**config.mk**
```make
export PLATFORM = asap7
export DESIGN_NAME = serial_add_sequencer
export DESIGN_NICKNAME = d
export VERILOG_FILES = /design/src/rtl/serial_add_sequencer_pkg.sv /design/src/rtl/serial_add_sequencer_ripple_slice.sv /design/src/rtl/serial_add_sequencer.sv
export SDC_FILE = /design/constraint.sdc
export NUM_CORES = 1
export LEC_CHECK = 0
export ABC_AREA = 1
export ABC_CLOCK_PERIOD_IN_PS = 755
export BUFFER_PORTS_ARGS = -buffer_cell BUFx2_ASAP7_75t_R
export CORE_MARGIN = 3
export CORE_UTILIZATION = 30
export CORNER = TC
export DETAILED_ROUTE_END_ITERATION = 8
export PLACE_DENSITY = 0.58
export SLEW_MARGIN = 30
export SYNTH_ARGS = -nofsm -noshare
export SYNTH_HDL_FRONTEND = slang
export SYNTH_SLANG_ARGS = --single-unit
```
**constraint.sdc**
```tcl
# times in ps, capacitances in fF
create_clock -name clk -period 755 [get_ports clk]
set_clock_uncertainty 15 [all_clocks]
set_input_delay 75.5 -clock clk [delete_from_list [all_inputs] [get_ports clk]]
set_output_delay 75.5 -clock clk [all_outputs]
set_load 1 [all_outputs]
```
**src/rtl/serial_add_sequencer_pkg.sv**
```systemverilog
`default_nettype none
// +----------------------------------------------------------------------------+
// | Module : serial_add_sequencer_pkg                                          |
// | Brief  : Shared state encoding and size helpers for serial sequencers.     |
// | Rev    : 1.0 - initial release                                             |
// +----------------------------------------------------------------------------+
package serial_add_sequencer_pkg;

    typedef logic [1:0] state_t;

    localparam state_t ST_IDLE = 2'd0;
    localparam state_t ST_RUN  = 2'd1;
    localparam state_t ST_DONE = 2'd2;

    function automatic int calc_ndig(input int width, input int digit);
        return width / digit;
    endfunction

    // Counter needs at least one bit even when a single digit covers the word.
    function automatic int calc_cnt_w(input int ndig);
        return (ndig <= 1) ? 1 : $clog2(ndig);
    endfunction

endpackage
`default_nettype wire

```
**src/rtl/serial_add_sequencer_ripple_slice.sv**
```systemverilog
`default_nettype none
// +----------------------------------------------------------------------------+
// | Module : ripple_slice                                                      |
// | Brief  : Combinational DIGIT-bit ripple-carry adder slice.                 |
// | Rev    : 1.0 - initial release                                             |
// +----------------------------------------------------------------------------+
module ripple_slice #(
    parameter int DIGIT = 4
) (
    input  logic [DIGIT-1:0] a,
    input  logic [DIGIT-1:0] b,
    input  logic             c_in,
    output logic [DIGIT-1:0] sum,
    output logic             c_out,
    output logic             c_msb_in
);

    logic [DIGIT:0] w_carry;

    assign w_carry[0] = c_in;

    for (genvar i = 0; i < DIGIT; i++) begin : g_bit
        assign sum[i]       = a[i] ^ b[i] ^ w_carry[i];
        assign w_carry[i+1] = (a[i] & b[i]) | (w_carry[i] & (a[i] ^ b[i]));
    end

    assign c_out    = w_carry[DIGIT];
    assign c_msb_in = w_carry[DIGIT-1];

endmodule
`default_nettype wire

```
**src/rtl/serial_add_sequencer.sv**
```systemverilog
`default_nettype none
// +----------------------------------------------------------------------------+
// | Module : serial_add_sequencer                                              |
// | Brief  : Digit-serial adder: one DIGIT-bit slice reused over WIDTH/DIGIT   |
// |          cycles, with valid/ready request and result handshakes.           |
// | Rev    : 1.0 - initial release                                             |
// +----------------------------------------------------------------------------+
module serial_add_sequencer
    import serial_add_sequencer_pkg::*;
#(
    parameter int WIDTH = 16,
    parameter int DIGIT = 4
) (
    input  logic             clk,
    input  logic             rst_n,
    input  logic             in_valid,
    output logic             in_ready,
    input  logic [WIDTH-1:0] a,
    input  logic [WIDTH-1:0] b,
    input  logic             c_in,
    output logic             out_valid,
    input  logic             out_ready,
    output logic [WIDTH-1:0] sum,
    output logic             c_out,
    output logic             ovf,
    output logic             busy
);

    localparam int NDIG  = calc_ndig(WIDTH, DIGIT);
    localparam int CNT_W = calc_cnt_w(NDIG);

    localparam logic [CNT_W-1:0] C_CNT_ONE  = CNT_W'(1);
    localparam logic [CNT_W-1:0] C_CNT_LAST = CNT_W'(NDIG - 1);

    if ((DIGIT < 1) || (WIDTH % DIGIT != 0)) begin : g_bad_width
        $error("serial_add_sequencer: WIDTH must be a non-zero multiple of DIGIT");
    end

    state_t           r_state;
    state_t           w_next_state;
    logic [WIDTH-1:0] r_a_sh;
    logic [WIDTH-1:0] r_b_sh;
    logic [WIDTH-1:0] r_sum;
    logic             r_c_out;
    logic             r_ovf;
    logic             r_carry;
    logic [CNT_W-1:0] r_cnt;

    logic             w_accept;
    logic             w_last;
    logic [DIGIT-1:0] w_slice_sum;
    logic             w_slice_c_out;
    logic             w_slice_c_msb_in;
    logic [WIDTH-1:0] w_sum_next;

    ripple_slice #(
        .DIGIT (DIGIT)
    ) u_slice (
        .a        (r_a_sh[DIGIT-1:0]),
        .b        (r_b_sh[DIGIT-1:0]),
        .c_in     (r_carry),
        .sum      (w_slice_sum),
        .c_out    (w_slice_c_out),
        .c_msb_in (w_slice_c_msb_in)
    );

    // New digit enters at the top so the LSB digit lands at bit 0 after NDIG shifts.
    if (NDIG == 1) begin : g_single_digit
        assign w_sum_next = w_slice_sum;
    end else begin : g_multi_digit
        assign w_sum_next = {w_slice_sum, r_sum[WIDTH-1:DIGIT]};
    end

    always_ff @(posedge clk or negedge rst_n) begin
        if (!rst_n) begin
            r_state <= ST_IDLE;
        end else begin
            r_state <= w_next_state;
        end
    end

    always_comb begin
        w_next_state = r_state;
        in_ready     = 1'b0;
        out_valid    = 1'b0;
        busy         = 1'b0;
        w_accept     = 1'b0;
        w_last       = 1'b0;
        case (r_state)
            ST_IDLE: begin
                in_ready = 1'b1;
                if (in_valid) begin
                    w_accept     = 1'b1;
                    w_next_state = ST_RUN;
                end
            end
            ST_RUN: begin
                busy = 1'b1;
                if (r_cnt == C_CNT_LAST) begin
                    w_last       = 1'b1;
                    w_next_state = ST_DONE;
                end
            end
            ST_DONE: begin
                busy      = 1'b1;
                out_valid = 1'b1;
                if (out_ready) begin
                    w_next_state = ST_IDLE;
                end
            end
            default: begin
                w_next_state = ST_IDLE;
            end
        endcase
    end

    always_ff @(posedge clk or negedge rst_n) begin
        if (!rst_n) begin
            r_a_sh  <= '0;
            r_b_sh  <= '0;
            r_sum   <= '0;
            r_c_out <= 1'b0;
            r_ovf   <= 1'b0;
            r_carry <= 1'b0;
            r_cnt   <= '0;
        end else if (w_accept) begin
            r_a_sh  <= a;
            r_b_sh  <= b;
            r_carry <= c_in;
            r_cnt   <= '0;
        end else if (r_state == ST_RUN) begin
            r_a_sh  <= r_a_sh >> DIGIT;
            r_b_sh  <= r_b_sh >> DIGIT;
            r_sum   <= w_sum_next;
            r_carry <= w_slice_c_out;
            r_cnt   <= r_cnt + C_CNT_ONE;
            if (w_last) begin
                r_c_out <= w_slice_c_out;
                r_ovf   <= w_slice_c_msb_in ^ w_slice_c_out;
            end
        end
    end

    assign sum   = r_sum;
    assign c_out = r_c_out;
    assign ovf   = r_ovf;

endmodule
`default_nettype wire

```
Word level (Yosys, flattened, before mapping) --
Cells that the tools add are included.
Word-level totals: register bits after elaboration 55
Operators by class: add/subtract/negate cells 1, equality and inequality tests 6, muxes and demuxes 19, bitwise operators 22, reductions and logical operators 6
Operators with widths (number):
- 16-bit 2-to-1 mux | 4
- 2-bit 2-to-1 mux | 5
- 1-bit 2-to-1 mux | 9
- 1-bit bitwise XOR | 9
- 1-bit AND | 8
- 2-bit inequality test (second input constant) | 3
- 2-bit case mux with 3 select lines | 1
- 3-bit AND reduction | 2
- 2-bit == test (second input constant) | 2
- 1-bit bitwise OR | 4
- 2-bit by 1-bit adder with 2-bit output (second input constant) | 1
- 2-bit by 1-bit == test with 1-bit output (second input constant) | 1
- 2-bit logical NOT | 1
- 2-bit AND reduction | 1
- 2-bit nonzero test | 1
- 2-bit OR reduction | 1
- 1-bit inverter | 1

Depth between registers and ports, before layout --
Gate-level depths: netlist (run 1).
word-level depth 11, depth in mapped cells 11, gate-level depth less buffers 11

Hierarchy --
A second synthesis (run 1) with hierarchy kept.
Second synthesis, totals: cells, all modules 334, area, all modules 46.700 um^2
Modules (own cells, without submodules):
- serial_add_sequencer | instances 1, cells each 322, area each 45.300 um^2, sequential area each 20.849 um^2
- ripple_slice | instances 1, cells each 12, area each 1.400 um^2, sequential area each 0.000 um^2

Worst setup path before layout (run 1) --
Ideal clock, no wire load.
path kind register -> register, start point register r_b_sh[0], end point register r_ovf, in the netlist ovf, library setup time 28.0 ps, arrival time 293.7 ps, required time 712.0 ps, setup slack 418.4 ps, cell stages (with the launch flop) 11, path buffers 0, cell sequence DFFASRHQNx1 > INVx1 > FAx1 > INVx1 > FAx1 > INVx1 > FAx1 > INVx1 > FAx1 > XNOR2x2 > OAI21x1
On the way: word-level cells in the longest chain between the ends 10
Ends and longest elaborated chain:
- start, declared | RTL line serial_add_sequencer.sv:42 | logic [WIDTH-1:0] r_b_sh;
- start signal, assigned | RTL line serial_add_sequencer.sv:133 | r_b_sh <= r_b_sh >> DIGIT;
- 1-bit bitwise XOR | RTL line serial_add_sequencer_ripple_slice.sv:24 | assign w_carry[i+1] = (a[i] & b[i]) | (w_carry[i] & (a[i] ^ b[i]));
- 1-bit AND | RTL line serial_add_sequencer_ripple_slice.sv:24
- 1-bit bitwise OR * | RTL line serial_add_sequencer_ripple_slice.sv:24
- 1-bit AND * | RTL line serial_add_sequencer_ripple_slice.sv:24
- 1-bit bitwise OR * | RTL line serial_add_sequencer_ripple_slice.sv:24
- 1-bit AND * | RTL line serial_add_sequencer_ripple_slice.sv:24
- 1-bit bitwise OR * | RTL line serial_add_sequencer_ripple_slice.sv:24
- 1-bit AND | RTL line serial_add_sequencer_ripple_slice.sv:24
- 1-bit bitwise OR | RTL line serial_add_sequencer_ripple_slice.sv:24
- 1-bit bitwise XOR * | RTL line serial_add_sequencer.sv:139 | r_ovf <= w_slice_c_msb_in ^ w_slice_c_out;
- end signal, assigned | RTL line serial_add_sequencer.sv:139
- end, declared | RTL line serial_add_sequencer.sv:45 | logic r_ovf;
Every way passes the cells marked *; elsewhere a longest branch is shown, timed or not. A chain may end at the register's enable or synchronous reset.

Worst setup path in the final report (run 1) --
start point register r_state[0], end point output busy
On the way: word-level cells in the longest chain between the ends 3
Ends and longest elaborated chain:
- start, declared | RTL line serial_add_sequencer.sv:39 | state_t r_state;
- start signal, assigned | RTL line serial_add_sequencer.sv:78 | r_state <= w_next_state;
- 2-bit by 1-bit == test with 1-bit output or 2-bit == test (tied branches) | RTL line serial_add_sequencer.sv:89 | case (r_state)
- 2-bit OR reduction (no source line) *
- 1-bit 2-to-1 mux * | RTL line serial_add_sequencer.sv:89
- end, declared | RTL line serial_add_sequencer.sv:26 | output logic busy
Marks and branches as above.

==> impl_metrics.py, run 1 <==
metrics = {
    "outcome": {
        "status": "completed",
    },
    "timing": {
        "post-route-min-period_ps": 452,
        "rsz0062_at_grt": "no",
        "relSlewSlack_pct": 42.6,
        "fin_ws_ps": 303,
        "setup_viol_count_final": 0,
        "fin_tns_setup_ps": 0,
        "final_hold_viol_count": 0,
        "drv_slew": 0,
        "tightest_slew_ps": 184,
        "fmax_ghz": 2.21,
        "finalCritPeriodShare_pct": 59.9,
        "hold_ws_ps": 12.7,
    },
    "power_and_ir_drop": {
        "peakVddDrop_uv": 1910,
        "power_mw": 0.490,
        "pwr_density_cell_nw_per_um2": 8880,
        "p_leak_nw": 30.1,
    },
    "placed_design": {
        "port_buffers": 57,
        "post_dp_cell_area_um2": 54.2,
        "dpl_worst_slack_ps": 358,
        "dp_cells": 504,
        "dp_hpwl_um": 721,
        "gp_congestion": 0.508,
    },
    "logic_synthesis": {
        "yosys_warnings": 1,
        "synthesis.instances": 316,
        "synth.distinct_cells": 21,
        "synth_area_um2": 46.2,
        "synth-seq-cells": 55,
        "ys_seq_area_share_pct": 45.2,
        "syn_area_per_cell_um2": 0.146,
    },
    "floorplan": {
        "pin_count": 58,
        "die_w_um": 18.4,
        "die-area_um2": 339,
        "fp-row-count": 45,
        "start_util_pct": 30.7,
        "die_h_um": 18.4,
        "core_area_um2": 150,
    },
    "min_path": {
        "holdPathStages": 3,
        "min_path_type": "in -> reg",
    },
    "clock_network": {
        "cts_buffers": 5,
        "cts_resized": 0,
        "clk_latency_ps": 62,
        "cts_max_level": 2,
        "cts_max_path_buffers": 2,
        "cts-root-buf": "BUFx4",
        "cts_setup_buffers": 0,
        "cts_num_sinks": 55,
        "cts.clk_slew.worst_paths_ps": 35,
        "cts_tree": "built",
        "ctsHoldBuffers": 0,
    },
    "detailed_routing": {
        "routed_wl_um": 960,
        "m2_length_um": 388,
        "ant_nets": 0,
        "drc": 0,
        "avgRoutedWirePerCell_um": 1.87,
        "vias": 2891,
        "first_iter_violations": 18,
        "viasPerCell": 5.64,
        "m4_length_um": 114,
        "m3_length_um": 420,
        "dr.pass1.iters": 4,
    },
    "global_route": {
        "grt_pass1_vias": 2691,
        "grt.overflow.total": 0,
        "grtUsagem3_pct": 6.00,
        "top_usage_layer": "M2",
        "grtUsagem4_pct": 2.26,
        "grt_max_degree": 56,
        "grt_use_total_pct": 3.43,
        "grt_pass1_wl_um": 1480,
        "m2_usage_pct": 7.49,
    },
    "setup_path": {
        "required_ps": 665,
        "worstSetupEndpoint": "busy",
        "crit_type": "reg -> out",
        "reg2reg_slack_ps": 347,
        "crit_path_start": "r_state[0]",
        "rr_endpoint": "r_a_sh[11]",
        "path_max_fanout": 36,
        "cp-start-kind": "flop",
        "cp.arrival_ps": 362,
        "r2r_cells": 4,
        "cp-end-kind": "primary output",
        "reg2reg_from": "r_state[0]",
    },
    "layout": {
        "instances_no_fill": 513,
        "final_cell_area_um2": 55.2,
        "final_nets": 463,
        "syn_to_final_growth_pct": 19.5,
        "diodes": 0,
        "utilization_pct": 36.7,
        "drive_gt1_share_pct": 18.9,
    },
    "job": {
        "cap_violations": 0,
    },
}
-- sequential cells by signal, indices dropped and copies added, names as in the netlist --
signal   cells
c_out        1
ovf          1
r_a_sh      16
r_b_sh      16
r_carry      1
r_cnt        2
r_state      2
sum         16
-- critical path, stage by stage (launching register included) --
cell,delay [ps]
DFFASRHQNx1,129
INVx2,37
NAND2x2,79
NAND2x1,19
BUFx2,26
-- cell usage after synthesis (all sizes together) --
cell type | instances | area [µm²]
NAND2 | 43 | 3.94
OAI22 | 8 | 1.17
AO21 | 17 | 1.49
DFFASRHQN | 55 | 20.8
OA21 | 2 | 0.204
OAI21 | 20 | 2.33
INV | 62 | 2.78
TIEHI | 1 | 0.0437
XNOR2 | 1 | 0.160
BUF | 15 | 1.31
NOR3 | 41 | 6.58
AOI21 | 9 | 1.05
NOR2 | 37 | 3.30
FA | 4 | 0.816
NAND3 | 1 | 0.160
-- placed cells by master, fill, tap and decap left out --
cell          n
NOR3x1       41
XNOR2x2       1
BUFx2        57
INVx3         1
FAx1          4
NOR2x1       36
NAND2x2       3
OA21x2        2
INVx5         1
INVx2         5
BUFx3         3
DFFASRHQNx1  55
AO21x1       17
TIEHIx1      55
BUFx10        1
NAND3x1       1
NAND2x1      40
INVx1        57
AOI21x1       9
NOR2x2        1
OAI21x1      20
BUFx4         5
OAI22x1       8
-- per-layer routing --
metal / share of wire (%) / vias to the layer above
M6: 0 / 0
M1: - / 1124
M4: 12 / 27
M3: 44 / 126
M7: 0 / -
M5: 3.9 / 0
M2: 40 / 1614
-- where the power goes --
group | leakage (nW) | internal, mW | switching, mW | total, mW
Sequential | 9.11 | 0.139 | 0.0327 | 0.171
Combinational | 19.9 | 0.101 | 0.169 | 0.270
Clock | 1.11 | 0.0191 | 0.0290 | 0.0481
-- worst min-delay path by stage --
stage / startpoint / end / slack, ps
final: a[13] / r_a_sh[13] / 13
after global routing: a[15] / r_a_sh[15] / 9
after CTS: out_ready / r_state[1] / 2
after detailed placement: r_a_sh[15] / r_a_sh[15] / 49
after global placement: r_b_sh[14] / r_b_sh[14] / 48
after floorplan: rst_n / c_out / 39
-- area by class of cell --
| cell class | instances | area [µm²] |
|---|---|---|
| clock inverters | 2 | 0.175 |
| clock buffers | 6 | 0.714 |
| tie cells | 55 | 2.41 |
| flip-flops and latches | 55 | 20.8 |
| repair buffers | 60 | 4.42 |
| inverters | 62 | 2.78 |
| fillers | 765 | 95.1 |
| multi-input cells | 183 | 21.2 |
| well taps | 90 | 2.62 |
-- cells by family after synthesis --
family          synth area share, %
fa+ha+maj                      1.77
other cells                  0.0947
xor+xnor                      0.347
flops                          45.2
simple gates                   30.2
buf+inv                        8.87
compound gates                 13.5
(Power assumes the default switching activity.)
==> run 2, diff against run 1 <==
--- a/config.mk
+++ b/config.mk
@@ -6,13 +6,13 @@
 export NUM_CORES = 1
 export LEC_CHECK = 0
 export ABC_AREA = 1
-export ABC_CLOCK_PERIOD_IN_PS = 755
+export ABC_CLOCK_PERIOD_IN_PS = 410
 export BUFFER_PORTS_ARGS = -buffer_cell BUFx2_ASAP7_75t_R
 export CORE_MARGIN = 3
 export CORE_UTILIZATION = 30
 export CORNER = TC
 export DETAILED_ROUTE_END_ITERATION = 8
-export PLACE_DENSITY = 0.58
+export PLACE_DENSITY = 0.59
 export SLEW_MARGIN = 30
 export SYNTH_ARGS = -nofsm -noshare
 export SYNTH_HDL_FRONTEND = slang
==> constraint.sdc (replaced) <==
# times in ps, capacitances in fF
create_clock -name clk -period 410 [get_ports clk]
set_clock_uncertainty 15 [all_clocks]
set_input_delay 41 -clock clk [delete_from_list [all_inputs] [get_ports clk]]
set_output_delay 41 -clock clk [all_outputs]
set_load 1 [all_outputs]
==> impl_metrics.py, run 2 (synthesis results as in run 1) <==
metrics = {
    "clock_network": {
        "cts_max_path_buffers": 2,
        "cts_num_sinks": 55,
        "cts_resized": 0,
        "clk_latency_ps": 60,
        "cts_buffers": 5,
        "cts_tree": "built",
        "ctsHoldBuffers": 48,
        "cts.clk_slew.worst_paths_ps": 29,
        "cts_max_level": 2,
        "cts_setup_buffers": 0,
        "cts-root-buf": "BUFx4",
    },
    "placed_design": {
        "port_buffers": 57,
        "dp_hpwl_um": 732,
        "gp_congestion": 0.522,
        "dpl_worst_slack_ps": 60.6,
    },
    "setup_path": {
        "worst-path-buf-inv": 4,
        "cp_slowest_stage_delay_ps": 59,
        "cp-end-kind": "flop",
        "crit_type": "reg -> reg",
        "r2r_cells": 10,
        "cp_num_cells": 10,
        "cp_top_family": "adder cells",
        "required_ps": 436,
        "cp.arrival_ps": 376,
        "path_max_fanout": 3,
        "critPathSlowestCell": "DFFASRHQNx1",
        "cp-start-kind": "flop",
        "crit_chain": "INVx1 > FAx1 > INVx1 > FAx1 > INVx1 > FAx1 > INVx1 > FAx1 > XNOR2x2 > OAI21x1",
    },
    "timing": {
        "post-route-min-period_ps": 350,
        "final_hold_viol_count": 3,
        "fmax_ghz": 2.86,
        "fin_ws_ps": 60.1,
        "tightest_slew_ps": 199,
        "fin_tns_setup_ps": 0,
        "hold_ws_ps": -4.03,
        "drv_slew": 0,
        "setup_viol_count_final": 0,
        "relSlewSlack_pct": 37.9,
        "finalCritPeriodShare_pct": 85.4,
        "rsz0062_at_grt": "no",
    },
    "global_route": {
        "grt_max_degree": 56,
        "grt_use_total_pct": 3.59,
        "grt_pass1_wl_um": 1570,
        "grt.overflow.total": 0,
        "grt_pass1_vias": 3069,
    },
    "layout": {
        "final_nets": 519,
        "fillers": 762,
        "final_common_cell": "BUFx2",
        "mostFrequentLayoutCells": "109 x BUFx2, 57 x INVx1, 55 x DFFASRHQNx1, 55 x TIEHIx1, 41 x NOR3x1",
        "syn_to_final_growth_pct": 28.5,
        "diodes": 0,
        "drive_gt1_share_pct": 28.4,
        "utilization_pct": 39.5,
    },
    "outcome": {
        "status": "finished, violations left",
        "violations": "hold timing",
    },
    "floorplan": {
        "pin_count": 58,
        "die_w_um": 18.4,
        "start_util_pct": 30.7,
        "die_h_um": 18.4,
        "fp-row-count": 45,
        "die-area_um2": 339,
        "core_area_um2": 150,
    },
    "power_and_ir_drop": {
        "peakVddDrop_uv": 3620,
        "netSwitchingPower_mw": 0.429,
        "pwr_density_cell_nw_per_um2": 15600,
        "seqPwrFrac_pct": 33.3,
        "swShare_pct": 46.5,
        "p_leak_nw": 34.3,
        "power.internal_mw": 0.494,
        "pwr-share-clk_pct": 9.4,
        "combPwrFrac_pct": 57.3,
    },
    "detailed_routing": {
        "vias": 3184,
        "routed_wl_um": 990,
        "first_iter_violations": 57,
        "drc": 0,
        "ant_nets": 0,
        "viasPerCell": 5.60,
        "avgRoutedWirePerCell_um": 1.74,
        "dr.pass1.iters": 4,
    },
    "job": {
        "cap_violations": 0,
    },
    "min_path": {
        "min_path_type": "in -> async",
    },
}
==> run 2: changes by cell type in the layout (fill, tap and decap cells not counted) <==
cell	previous run	this run
BUFx6f	0	1
BUFx2	57	109
INVx3	1	0
INVx5	1	0
BUFx3	3	8
==> run 2: layer usage <==
| layer | share of wire, % | global-route usage [%] | up-vias | routed length, µm |
|---|---|---|---|---|
| M7 | 0 | 0 | - | 0 |
| M6 | 0 | 0 | 0 | 0 |
| M5 | 4.6 | 1.26 | 0 | 46 |
| M4 | 11 | 2.08 | 27 | 110 |
| M3 | 44 | 6.52 | 153 | 435 |
| M2 | 40 | 7.76 | 1767 | 398 |
| M1 | - | - | 1237 | - |
==> run 2: final timing paths <==
kind | startpoint | end | slack, ps
max in group asynchronous | rst_n | r_a_sh[6] | 329
min | rst_n | sum[0] | -4
max reg2reg | r_b_sh[0] | ovf | 60
min in group clk | b[1] | r_b_sh[1] | 1
max | r_b_sh[0] | ovf | 60
min reg2reg | r_a_sh[15] | r_a_sh[15] | 46
==> run 2: final cells by class <==
cell class	instances	area, µm²	area share (%)
Timing Repair Buffer	116	8.65	14.6
Multi-Input combinational cell	183	21.2	35.7
Tie cell	55	2.41	4.05
Tap cell	90	2.62	4.42
Sequential cell	55	20.8	35.1
Inverter	62	2.78	4.69
Clock buffer	8	0.860	1.45
==> run 2: power by group through the flow <==
stage	combinational (mW)	clock, mW	sequential [mW]
3_5_place_dp	0.526	0	0.314
6_report	0.529	0.0868	0.308
4_1_cts	0.536	0.0880	0.309
3_3_place_gp	0.521	0	0.313
2_1_floorplan	0.453	0	0.303
5_1_grt	0.564	0.0931	0.313
==> run 2: per-stage QoR <==
step | cell area [µm²] | std cells | total power [mW] | hold slack, ps
floorplan | 48.5 | 370 | 0.756 | 4.84
global placement | 54.8 | 510 | 0.834 | 39.6
detailed placement | 54.8 | 510 | 0.840 | 39.9
CTS | 59.1 | 566 | 0.933 | 0.349
global route | 59.4 | 569 | 0.970 | 0.413
finish | 59.4 | 569 | 0.923 | -4.03
==> run 3, diff against run 2 <==
--- a/config.mk
+++ b/config.mk
@@ -5,7 +5,6 @@
 export SDC_FILE = /design/constraint.sdc
 export NUM_CORES = 1
 export LEC_CHECK = 0
-export ABC_AREA = 1
 export ABC_CLOCK_PERIOD_IN_PS = 410
 export BUFFER_PORTS_ARGS = -buffer_cell BUFx2_ASAP7_75t_R
 export CORE_MARGIN = 3
==> impl_metrics.py, run 3 <==
metrics = {
    "timing": {
        "post-route-min-period_ps": 358,
        "tightest_slew_ps": 185,
        "finalCritPeriodShare_pct": 87.4,
        "rsz0062_at_grt": "no",
        "drv_slew": 0,
        "hold_ws_ps": -0.672,
        "relSlewSlack_pct": 42.3,
        "setup_viol_count_final": 0,
        "final_hold_viol_count": 4,
        "fin_tns_setup_ps": 0,
        "fmax_ghz": 2.79,
    },
    "clock_network": {
        "cts_max_level": 2,
        "cts_max_path_buffers": 2,
        "cts_tree": "built",
        "cts_setup_buffers": 0,
        "clk_latency_ps": 59,
        "cts_num_sinks": 55,
        "cts.clk_slew.worst_paths_ps": 29,
        "cts-root-buf": "BUFx4",
        "cts_buffers": 5,
    },
    "logic_synthesis": {
        "synth_top_cell_by_area": "DFFASRHQNx1",
        "synth_common_cells": "59 x INVx1, 55 x DFFASRHQNx1, 46 x AO21x1, 17 x AND2x2, 17 x AO31x2",
        "synth_compound_area_share_pct": 28.6,
        "synthesis.instances": 291,
        "synth-simple-area-share_pct": 10.1,
        "ys_seq_area_share_pct": 48.7,
        "synth_comb_area_leader": "compound AO/OA/AOI/OAI gates",
        "async_reset_ff_share_pct": 100,
        "yosys.area_share.adder_pct": 1.91,
        "synth_area_um2": 42.8,
        "synth-seq-cells": 55,
        "yosys_warnings": 1,
        "synthTopCellsByArea": "DFFASRHQNx1 49%, AO21x1 9.4%, AO31x2 9.3%, INVx1 6.0%, AND2x2 3.5%",
        "synth_flop_cell": "DFFASRHQNx1",
        "yosys.cell_count.top_type": "INVx1",
        "synth.distinct_cells": 24,
        "synthDominantCellAreaShare_pct": 48.7,
        "synth_xor_area_share_pct": 0.375,
        "syn_area_per_cell_um2": 0.147,
    },
    "setup_path": {
        "cp-end-kind": "flop",
        "critPathSlowestCell": "DFFASRHQNx1",
        "crit_path_start": "r_b_sh[0]",
        "path_max_fanout": 3,
        "reg2reg_slack_ps": 52,
        "cp-start-kind": "flop",
        "reg2reg_from": "r_b_sh[0]",
        "crit_type": "reg -> reg",
        "r2r_cells": 11,
        "rr_endpoint": "ovf",
        "required_ps": 436,
        "cp.arrival_ps": 385,
        "cp_slowest_stage_delay_ps": 59,
        "crit_chain": "INVx1 > FAx1 > INVx1 > FAx1 > INVx1 > FAx1 > INVx1 > FAx1 > XNOR2x2 > AND4x1 > AOI21x1",
    },
    "detailed_routing": {
        "viasPerCell": 5.86,
        "vias": 3110,
        "dr.pass1.iters": 4,
        "routed_wl_um": 978,
        "ant_nets": 0,
        "drc": 0,
        "avgRoutedWirePerCell_um": 1.84,
        "first_iter_violations": 73,
    },
    "power_and_ir_drop": {
        "pwr-share-clk_pct": 9.5,
        "combPwrFrac_pct": 58.1,
        "netSwitchingPower_mw": 0.358,
        "seqPwrFrac_pct": 32.4,
        "peakVddDrop_uv": 3280,
        "swShare_pct": 37.4,
        "power.internal_mw": 0.599,
        "p_leak_nw": 35.6,
        "power_mw": 0.956,
        "pwr_density_cell_nw_per_um2": 17300,
    },
    "global_route": {
        "grt_max_degree": 56,
        "grt_use_total_pct": 3.62,
        "grt.overflow.total": 0,
        "grt_pass1_vias": 2919,
        "grt_pass1_wl_um": 1500,
    },
    "placed_design": {
        "port_buffers": 57,
        "gp_congestion": 0.504,
        "dp_hpwl_um": 714,
    },
    "outcome": {
        "status": "finished, violations left",
        "violations": "hold timing",
    },
    "layout": {
        "diodes": 0,
        "final_common_cell": "BUFx2",
        "syn_to_final_growth_pct": 29.3,
        "final_nets": 485,
        "drive_gt1_share_pct": 40.0,
        "regArea_um2": 20.8,
        "multiInputGateArea_um2": 17.5,
        "fillers": 665,
        "mostFrequentLayoutCells": "101 x BUFx2, 59 x INVx1, 55 x DFFASRHQNx1, 55 x TIEHIx1, 46 x AO21x1",
    },
    "floorplan": {
        "die-area_um2": 322,
        "fp-row-count": 43,
        "pin_count": 58,
        "core_area_um2": 138,
        "die_w_um": 17.9,
        "start_util_pct": 31.0,
        "die_h_um": 17.9,
    },
    "min_path": {
        "min_path_type": "in -> async",
    },
    "job": {
        "cap_violations": 0,
    },
}
==> run 3: layer usage <==
layer | global-route usage (%) | wire, µm | vias up
M6 | 0 | 0 | 0
M2 | 7.81 | 376 | 1719
M4 | 2.59 | 142 | 31
M3 | 6.55 | 434 | 152
M7 | 0 | 0 | -
M5 | 0.795 | 24 | 0
M1 | - | - | 1208
==> run 3: cells by family after synthesis <==
logic type,count (synthesis)
compound gates,101
buf+inv,81
flops,55
simple gates,48
fa+ha+maj,4
xor+xnor,1
other cells,1
==> run 3: critical path, delay by kind of cell (launching register included) <==
family | cells | cell delay, ps
buf+inv | 4 | 72
fa+ha+maj | 4 | 117
compound gates | 1 | 13
flops | 1 | 59
xor+xnor | 1 | 44
simple gates | 1 | 19
==> run 3: repair_timing <==
| action | in CTS | in global routing |
|---|---|---|
| hold endpoints to repair | 88 | 2 |
| resized for setup | 0 | 0 |
| hold buffers | 43 | 2 |
==> run 3: worst max path at each step <==
stage          end
4_1_cts        ovf
3_3_place_gp   ovf
6_report       ovf
3_5_place_dp   ovf
2_1_floorplan  ovf
5_1_grt        ovf
==> run 3: power groups by stage <==
stage	clock network [mW]	logic, mW	registers (mW)
finish	0.0909	0.555	0.310
global route	0.0979	0.590	0.315
CTS	0.0932	0.562	0.311
detailed placement	0	0.553	0.316
global placement	0	0.549	0.315
floorplan	0	0.477	0.310
==> run 3: area by class of cell <==
class	instances	share of cell area (%)
Timing Repair Buffer	113	15.3
Inverter	60	4.77
Clock inverter	1	0.132
Clock buffer	7	1.61
Tie cell	55	4.35
Multi-Input combinational cell	154	31.7
Sequential cell	55	37.7
Tap cell	86	4.53
==> run 3: metrics by stage <==
step | area (µm²) | setup slack, ps | std cells | utilization [%] | hold WS (ps)
final | 55.4 | 51.5 | 531 | 40.1 | -0.672
after detailed placement | 51.1 | 51.3 | 478 | 37.1 | 39.2
after CTS | 55.2 | 50.3 | 529 | 40.0 | 0.349
after global placement | 51.1 | 56.9 | 478 | 37.1 | 39.5
after floorplan | 45.2 | 66.5 | 345 | - | 4.84
after global routing | 55.4 | 33.1 | 531 | 40.1 | 6.03
